===== src/rtl/output_quant_pack.sv =====
// Requantizes 32-bit activations to int8 (scale, rounding shift, zero point, saturate),
// packs four bytes per word and queues packed words for the unified-buffer write path.
module output_quant_pack #(
  parameter int FIFO_DEPTH = 4,
  parameter int SHIFT_W    = 5
) (
  input  logic               clk,
  input  logic               rst_n,
  input  logic               valid_in,
  input  logic [31:0]        data_in,
  input  logic [15:0]        scale,
  input  logic [SHIFT_W-1:0] shift,
  input  logic [7:0]         zero_point,
  input  logic               flush,
  output logic               out_valid,
  output logic [31:0]        out_data,
  output logic [2:0]         out_bytes,
  input  logic               out_ready,
  output logic               overflow,
  output logic               busy
);

  localparam int AW = (FIFO_DEPTH > 1) ? $clog2(FIFO_DEPTH) : 1;
  localparam logic [AW:0] FULL_CNT = FIFO_DEPTH[AW:0];

  // Stage 1: multiply, capture config alongside the product
  logic                     s1_valid;
  logic signed [48:0]       s1_prod;
  logic [SHIFT_W-1:0]       s1_shift;
  logic [7:0]               s1_zp;
  logic signed [48:0]       mul_a;
  logic signed [48:0]       mul_b;

  assign mul_a = {{17{data_in[31]}}, data_in};
  assign mul_b = {33'b0, scale};

  always_ff @(posedge clk or negedge rst_n) begin
    if (!rst_n) begin
      s1_valid <= 1'b0;
      s1_prod  <= '0;
      s1_shift <= '0;
      s1_zp    <= '0;
    end else begin
      s1_valid <= valid_in;
      if (valid_in) begin
        s1_prod  <= mul_a * mul_b;
        s1_shift <= shift;
        s1_zp    <= zero_point;
      end
    end
  end

  // Stage 2: round half toward +inf, add zero point, saturate to int8
  logic signed [49:0] prod_x;
  logic        [49:0] rnd;
  logic signed [49:0] rounded;
  logic signed [49:0] with_zp;
  logic        [7:0]  q_next;

  always_comb begin
    prod_x  = {s1_prod[48], s1_prod};
    rnd     = (50'd1 << s1_shift) >> 1;
    rounded = (prod_x + $signed(rnd)) >>> s1_shift;
    with_zp = rounded + {{42{s1_zp[7]}}, s1_zp};
    if (with_zp > 50'sd127)
      q_next = 8'h7f;
    else if (with_zp < -50'sd128)
      q_next = 8'h80;
    else
      q_next = with_zp[7:0];
  end

  logic       s2_valid;
  logic [7:0] s2_q;

  always_ff @(posedge clk or negedge rst_n) begin
    if (!rst_n) begin
      s2_valid <= 1'b0;
      s2_q     <= '0;
    end else begin
      s2_valid <= s1_valid;
      if (s1_valid) s2_q <= q_next;
    end
  end

  // Packer: the lane write and the full-word push share one cycle
  logic [1:0]  cnt;
  logic [31:0] acc;
  logic [31:0] pack_word;
  logic        flush_pending;
  logic        flush_fire;
  logic        pack_push;
  logic        flush_push;
  logic        push;
  logic [31:0] push_data;
  logic [2:0]  push_bytes;

  always_comb begin
    pack_word = acc;
    pack_word[{cnt, 3'b000} +: 8] = s2_q;
  end

  assign pack_push  = s2_valid && (cnt == 2'd3);
  assign flush_fire = flush_pending && !s1_valid && !s2_valid && !valid_in;
  assign flush_push = flush_fire && (cnt != 2'd0);
  assign push       = pack_push || flush_push;
  assign push_data  = pack_push ? pack_word : acc;
  assign push_bytes = pack_push ? 3'd4 : {1'b0, cnt};

  always_ff @(posedge clk or negedge rst_n) begin
    if (!rst_n) begin
      cnt           <= '0;
      acc           <= '0;
      flush_pending <= 1'b0;
    end else begin
      flush_pending <= flush || (flush_pending && !flush_fire);
      if (pack_push || flush_fire) begin
        cnt <= '0;
        acc <= '0;
      end else if (s2_valid) begin
        cnt <= cnt + 2'd1;
        acc <= pack_word;
      end
    end
  end

  // Show-ahead FIFO. Handshake: a word transfers on a cycle with out_valid && out_ready;
  // while out_valid && !out_ready the head (out_data, out_bytes) is held stable.
  logic [34:0]   mem [FIFO_DEPTH];
  logic [AW-1:0] wr_ptr;
  logic [AW-1:0] rd_ptr;
  logic [AW:0]   count;
  logic          full;
  logic          pop;
  logic          do_write;

  assign full     = (count == FULL_CNT);
  assign pop      = out_valid && out_ready;
  assign do_write = push && (!full || pop);

  always_ff @(posedge clk) begin
    if (do_write) mem[wr_ptr] <= {push_bytes, push_data};
  end

  always_ff @(posedge clk or negedge rst_n) begin
    if (!rst_n) begin
      wr_ptr   <= '0;
      rd_ptr   <= '0;
      count    <= '0;
      overflow <= 1'b0;
    end else begin
      if (do_write) wr_ptr <= wr_ptr + 1'b1;
      if (pop)      rd_ptr <= rd_ptr + 1'b1;
      if (do_write && !pop)      count <= count + 1'b1;
      else if (!do_write && pop) count <= count - 1'b1;
      if (push && full && !pop) overflow <= 1'b1;
    end
  end

  logic [34:0] head;
  assign head      = mem[rd_ptr];
  assign out_valid = (count != '0);
  assign out_data  = out_valid ? head[31:0]  : 32'd0;
  assign out_bytes = out_valid ? head[34:32] : 3'd0;
  assign busy      = s1_valid || s2_valid || (cnt != 2'd0) || flush_pending || out_valid;

endmodule


===== config.mk =====
export PLATFORM = asap7
export DESIGN_NAME = output_quant_pack
export DESIGN_NICKNAME = d
export VERILOG_FILES = /design/src/rtl/output_quant_pack.sv
export SDC_FILE = /design/constraint.sdc
export NUM_CORES = 2
export LEC_CHECK = 0
export ABC_AREA = 1
export ABC_CLOCK_PERIOD_IN_PS = 1320
export BUFFER_PORTS_ARGS = -buffer_cell BUFx2_ASAP7_75t_R
export CORE_MARGIN = 1.5
export CORE_UTILIZATION = 55
export CORNER = TC
export CTS_BUF_LIST = BUFx2_ASAP7_75t_R
export DETAILED_ROUTE_END_ITERATION = 7
export PLACE_DENSITY_LB_ADDON = 0.08
export SYNTH_ARGS = -nofsm -noshare
export SYNTH_HDL_FRONTEND = slang
export SYNTH_SLANG_ARGS = --single-unit

===== constraint.sdc =====
# times in ps, capacitances in fF
create_clock -name clk -period 1320 [get_ports clk]
set_clock_uncertainty 5 [all_clocks]
set_input_delay 264 -clock clk [delete_from_list [all_inputs] [get_ports clk]]
set_output_delay 264 -clock clk [all_outputs]
set_load 2 [all_outputs]

# ---- Word-level counts from Yosys, hierarchy flattened
# Memories as Yosys holds them, arrays and structs flattened.
# Index checks and enable logic that the tools add are counted.
# W data, S select, Z words.
dict set report totals {
  ff_bits 115
  mem_bits_rw 140
  input_bits 66
  mem_count 1
}
# memory words word_bits read_ports rd_clocked_by_memory_dff write_ports line_no
set memory_table {}
lappend memory_table {mem 4 35 1 0 1 129} ;# logic [34:0] mem [FIFO_DEPTH];
dict set report op_classes {
  n_addsub 8
  mul 1
  order_cmp 2
  eq_ne 2
  shift 4
  n_mux 15
  reduce_logical 31
}
# cell n
set op_table {}
lappend op_table {{$mux W32} 4}
lappend op_table {{$add A49 B50 Y50} 1}
lappend op_table {{$add A50 B50 Y50} 1}
lappend op_table {{$gt A50 B8 Y1 const B} 1}
lappend op_table {{$lt A50 B8 Y1 const B} 1}
lappend op_table {{$shl A1 B5 Y50 const A} 1}
lappend op_table {{$sshr A50 B5 Y50} 1}
lappend op_table {{$mul A32 B17 Y49} 1}
lappend op_table {{$bwmux W32} 1}
lappend op_table {{$shift A8 B7 Y32 const A} 1}
lappend op_table {{$shiftx A8 B7 Y32} 1}
lappend op_table {{$mux W8} 2}
lappend op_table {{$logic_and A1 B1 Y1} 12}
lappend op_table {{$mux W3} 4}
lappend op_table {{$logic_or A1 B1 Y1} 8}
lappend op_table {{$logic_not A1 Y1} 7}
lappend op_table {{$neg A5 Y7} 1}
lappend op_table {{$add A2 B1 Y2 const B} 3}
lappend op_table {{$reduce_bool A2 Y1} 3}
lappend op_table {{$mux W2} 2}
lappend op_table {{$add A3 B1 Y3 const B} 1}
lappend op_table {{$eq A3 B3 Y1 const B} 1}
lappend op_table {{$reduce_bool A3 Y1} 1}
lappend op_table {{$sub A3 B1 Y3 const B} 1}
lappend op_table {{2 further kinds} 3}

# ---- Logic depth before layout (Yosys ltp)
dict set report depth {
  ltp_word 11
  ltp_mapped 42
  mapped_depth_nobuf 41
}

# ---- Worst setup path before layout
# Ideal clock, no wire load.
dict set report synth_path {
  path_type {input to register}
  start {input data_in[1]}
  end {register s1_prod[47]}
  setup_time_ps 27.1
  arrival_ps 1202.1
  required_time_ps 1287.9
  setup_slack_ps 85.8
  path_stages 35
  path_buffers 2
  path_cell_list {BUFx2 BUFx2 AND2x2 XOR2x2 XOR2x2 FAx1 NOR2x1 FAx1 INVx1 FAx1 INVx1 FAx1 XNOR2x2 OAI21x1 AO21x1 AOI221x1 OR3x1 AOI22x1 NAND2x1 AO21x1 NOR2x1 OA21x2 AO221x1 AO21x1 AO21x1 AOI21x1 OA21x2 OA21x2 OAI21x1 AOI21x1 OAI21x1 AOI21x1 OAI21x1 XOR2x2 OAI21x1}
}
dict set report synth_between {
  elab_chain_len 1
}
# item line_no
set synth_rtl {}
lappend synth_rtl {{from (decl)} 10} ;# input logic [31:0] data_in,
lappend synth_rtl {{$mul A32 B17 Y49} 46} ;# s1_prod <= mul_a * mul_b;
lappend synth_rtl {{to (signal assigned)} 46}
lappend synth_rtl {{to (decl)} 28} ;# logic signed [48:0] s1_prod;
# Every way passes these cells.
# A chain may end at the register's enable or synchronous reset.

# ---- Final worst setup path
dict set report layout_path {
  start {register s1_shift[0]}
  end {register s2_q[2]}
}
dict set report layout_between {
  elab_chain_len 7
  word_cells_on_any_way 8
}
# item line_no
set layout_rtl {}
lappend layout_rtl {{from (decl)} 29} ;# logic [SHIFT_W-1:0] s1_shift;
lappend layout_rtl {{from (signal assigned)} 47} ;# s1_shift <= shift;
lappend layout_rtl {{$shl A1 B5 Y50} 62} ;# rnd = (50'd1 << s1_shift) >> 1;
lappend layout_rtl {{$add A49 B50 Y50} 63} ;# rounded = (prod_x + $signed(rnd)) >>> s1_shift;
lappend layout_rtl {{$sshr A50 B5 Y50 (*)} 63}
lappend layout_rtl {{$add A50 B50 Y50 (*)} 64} ;# with_zp = rounded + {{42{s1_zp[7]}}, s1_zp};
lappend layout_rtl {{$lt A50 B8 Y1} 67} ;# else if (with_zp < -50'sd128)
lappend layout_rtl {{$mux W8} 67}
lappend layout_rtl {{$mux W8 (*)} 65} ;# if (with_zp > 50'sd127)
lappend layout_rtl {{to (signal assigned)} 82} ;# if (s1_valid) s2_q <= q_next;
lappend layout_rtl {{to (decl)} 74} ;# logic [7:0] s2_q;
# Every way passes the cells marked *; elsewhere a longest branch is shown, timed or not.

==> impl_metrics.toml <==
[run_status]
outcome = "completed"

[logic_synthesis]
synth_comb_area_leader = "simple AND/OR/NAND/NOR gates"
synth_area_um2 = 662
synth_xor_area_frac = 0.0676
synth_seq_cells = 255
yosys.area_share.simple = 0.288
ys_seq_area_frac = 0.127
yosysUniqueCellTypes = 53
synth-async-reset-ratio = 0.451
ys.flop_type = "DFFHQNx1"
postSynthCellCount = 6091
yosys_warnings = 1
synth.avg_cell_area_um2 = 0.109
synth_fa_ha_area_frac = 0.146
synth-compound-area-share = 0.251

[pwr]
peakVddDrop_v = 0.00550
power_density_nw_per_um2 = 7490
finalPower_mw = 5.06
p_leak_nw = 456

[clock_network]
cts_buffers = 45
tritoncts = "built"
ctsLongestPathBuffers = 3
clk_latency_ps = 113
cts_resized = 0
clkTransAtPathRegs_ps = 27
cts_hold_buf = 0
cts_setup_buffers = 0
cts_sinks = 255
cts_root_buf = "BUFx2"
cts.htree.levels = 2

[floorplanning]
die_x_um = 37.7
dieHeight_um = 37.7
placementRows = 128
core_um2 = 1200
pin_count = 104
dieArea_um2 = 1420
initial_utilization = 0.553

[sta]
finalCritPeriodShare = 0.942
setup_viol = 0
min_period_ps = 1244
rsz0062_at_grt = "false"
hold_viol = 0
fmax_mhz = 804
timing.hold.ws_ps = 45.1
finalSetupTns_ps = 0
worstMarginPinSlew_ps = 247
slew_headroom = 0.227
drv_slew = 0

[worst_setup_path]
worstRegToRegCells = 40
cp_common_cell = "NAND2x1"
slowest_delay_ps = 89
critPathCaptureType = "flip-flop"
critPathMaxFanout = 41
cp_slowest_cell = "FAx1"
required_ps = 1401
rr_startpoint = "s1_shift[0]"
r2r_slack_ps = 76
path_class = "flip-flop to flip-flop"
critPathLaunchType = "flip-flop"
arrival_ps = 1325
rr_endpoint = "s2_q[2]"

[hold_path]
hold_path_class = "flip-flop to flip-flop"
worstHoldStart = "mem[0][33]"
holdPathEnd = "mem[0][33]"
hold_depth = 1

[placement]
dpl_cell_area_um2 = 669
port_buffers = 103
gp_congestion = 0.645
hpwlAfterDp_um = 13000

[routing]
wl_per_cell_um = 2.37
finalWirelength_um = 15500
drc = 0
first_iter_violations = 951
drt_pass1_iterations = 5
post_drt_via_cell_ratio = 7.24
ant_nets = 0
vias = 47200

[global_route]
track_usage = 0.130
grt_pass1_vias = 42800
gr-total-overflow = 0
grt_max_degree = 100
grt_pass1_wl_um = 23800

[finish]
drive_above_1_share = 0.220
fillerInstances = 7246
n_antenna_cell = 0
nets = 6696
fin_area_um2 = 675
area_delta_synth_final_pct = 1.86

[job]
cap_violations = 0
[cells in the final DEF, fill, tap and decap left out, types with 6 or more instances in the layout]
master / instances
AND2x2: 618
AND3x1: 36
AND4x1: 7
AO21x1: 467
AO221x1: 7
AO32x1: 6
AOI21x1: 496
BUFx2: 169
BUFx3: 63
BUFx6f: 12
DFFASRHQNx1: 115
DFFHQNx1: 140
FAx1: 468
INVx1: 1266
INVx2: 24
INVx3: 6
MAJx2: 7
NAND2x1: 461
NAND2x2: 30
NAND3x1: 112
NOR2x1: 598
NOR2x2: 28
NOR3x1: 48
OA211x2: 26
OA21x2: 69
OAI21x1: 450
OR2x2: 8
OR3x1: 17
TIEHIx1: 115
XNOR2x2: 38
XOR2x2: 239
[state kept, by name, summed over array words and instances (netlist names)]
register and flops:
flush_pending 1, s1_zp 8, acc 32, wr_ptr 2
overflow 1, s1_valid 1, count 3, mem 140
s2_valid 1, s1_shift 5, s1_prod 49, s2_q 8
cnt 2, rd_ptr 2
[power breakdown]
| part | switching (mW) | internal [mW] | leakage, nW |
|---|---|---|---|
| Sequential | 0.102 | 0.430 | 52.1 |
| Clock | 0.0879 | 0.0537 | 5.47 |
| Combinational | 2.34 | 2.05 | 398 |
[logic make-up (layout without fill, tap and decap cells)]
group,Yosys count,after routing
buffers and inverters,1560,1549
DFF,255,255
adders and majority gates,475,475
other,1,115
AOI/OAI and AO/OA,1540,1540
and+or+nand+nor,1981,1981
xor gates and xnor gates,279,279
[worst max path at each step]
stage	start	endpoint	slack, ps	cells past startpoint
after global routing	s1_shift[0]	s2_q[1]	37	40
final	s1_shift[0]	s2_q[2]	76	40
after CTS	s1_shift[0]	s2_q[2]	94	41
after detailed placement	data_in[1]	s1_prod[47]	24	34
after floorplan	data_in[1]	s1_prod[47]	86	35
after global placement	scale[3]	s1_prod[45]	29	34
[worst max-delay path: cells and delay by family (launching register included)]
family | cells | cell delay, ps
xor+xnor | 1 | 37
buf+inv | 8 | 218
flops | 1 | 78
fa+ha+maj | 1 | 89
compound gates | 9 | 226
simple gates | 21 | 522
[synth_stat cells (26+ instances only)]
cell type | number | share of area
AND2x2 | 618 | 0.082
AND3x1 | 36 | 0.0048
AO21x1 | 467 | 0.062
AOI21x1 | 496 | 0.087
BUFx2 | 207 | 0.023
DFFASRHQNx1 | 115 | 0.066
DFFHQNx1 | 140 | 0.062
FAx1 | 468 | 0.14
INVx1 | 1267 | 0.084
NAND2x1 | 461 | 0.061
NAND2x2 | 30 | 0.0066
NAND3x1 | 112 | 0.027
NOR2x1 | 598 | 0.079
NOR2x2 | 28 | 0.0062
NOR3x1 | 48 | 0.012
OA211x2 | 26 | 0.0046
OA21x2 | 69 | 0.011
OAI21x1 | 450 | 0.079
XNOR2x2 | 38 | 0.0092
XOR2x2 | 239 | 0.058
[per-layer routing]
layer / track usage / wire, um / vias to the layer above
M6: 0.0000431 / 1 / 6
M5: 0.0176 / 313 / 6
M4: 0.0175 / 1210 / 203
M7: 0.00155 / 21 / -
M3: 0.283 / 8140 / 2248
M1: - / - / 17700
M2: 0.310 / 5760 / 27000
[stage by stage]
| step | cells | setup WS, ps | util |
|---|---|---|---|
| 2_1_floorplan | 6205 | 85.8 | - |
| 3_3_place_gp | 6436 | 28.9 | 0.558 |
| 3_5_place_dp | 6436 | 24.3 | 0.558 |
| 4_1_cts | 6515 | 94.3 | 0.563 |
| 5_1_grt | 6515 | 36.9 | 0.563 |
| 6_report | 6515 | 76.0 | 0.563 |
[area by class of cell]
type,count,area [um2],share of cell area
repair buffers,176,14.6,0.0217
tie cells,115,5.03,0.00746
clock inverters,11,1.01,0.00149
well taps,321,9.36,0.0139
flip-flops and latches,255,84.4,0.125
multi-input cells,4275,498,0.738
clock buffers,68,4.96,0.00735
inverters,1294,57.4,0.0851
Power figures use the tool's default switching activity.
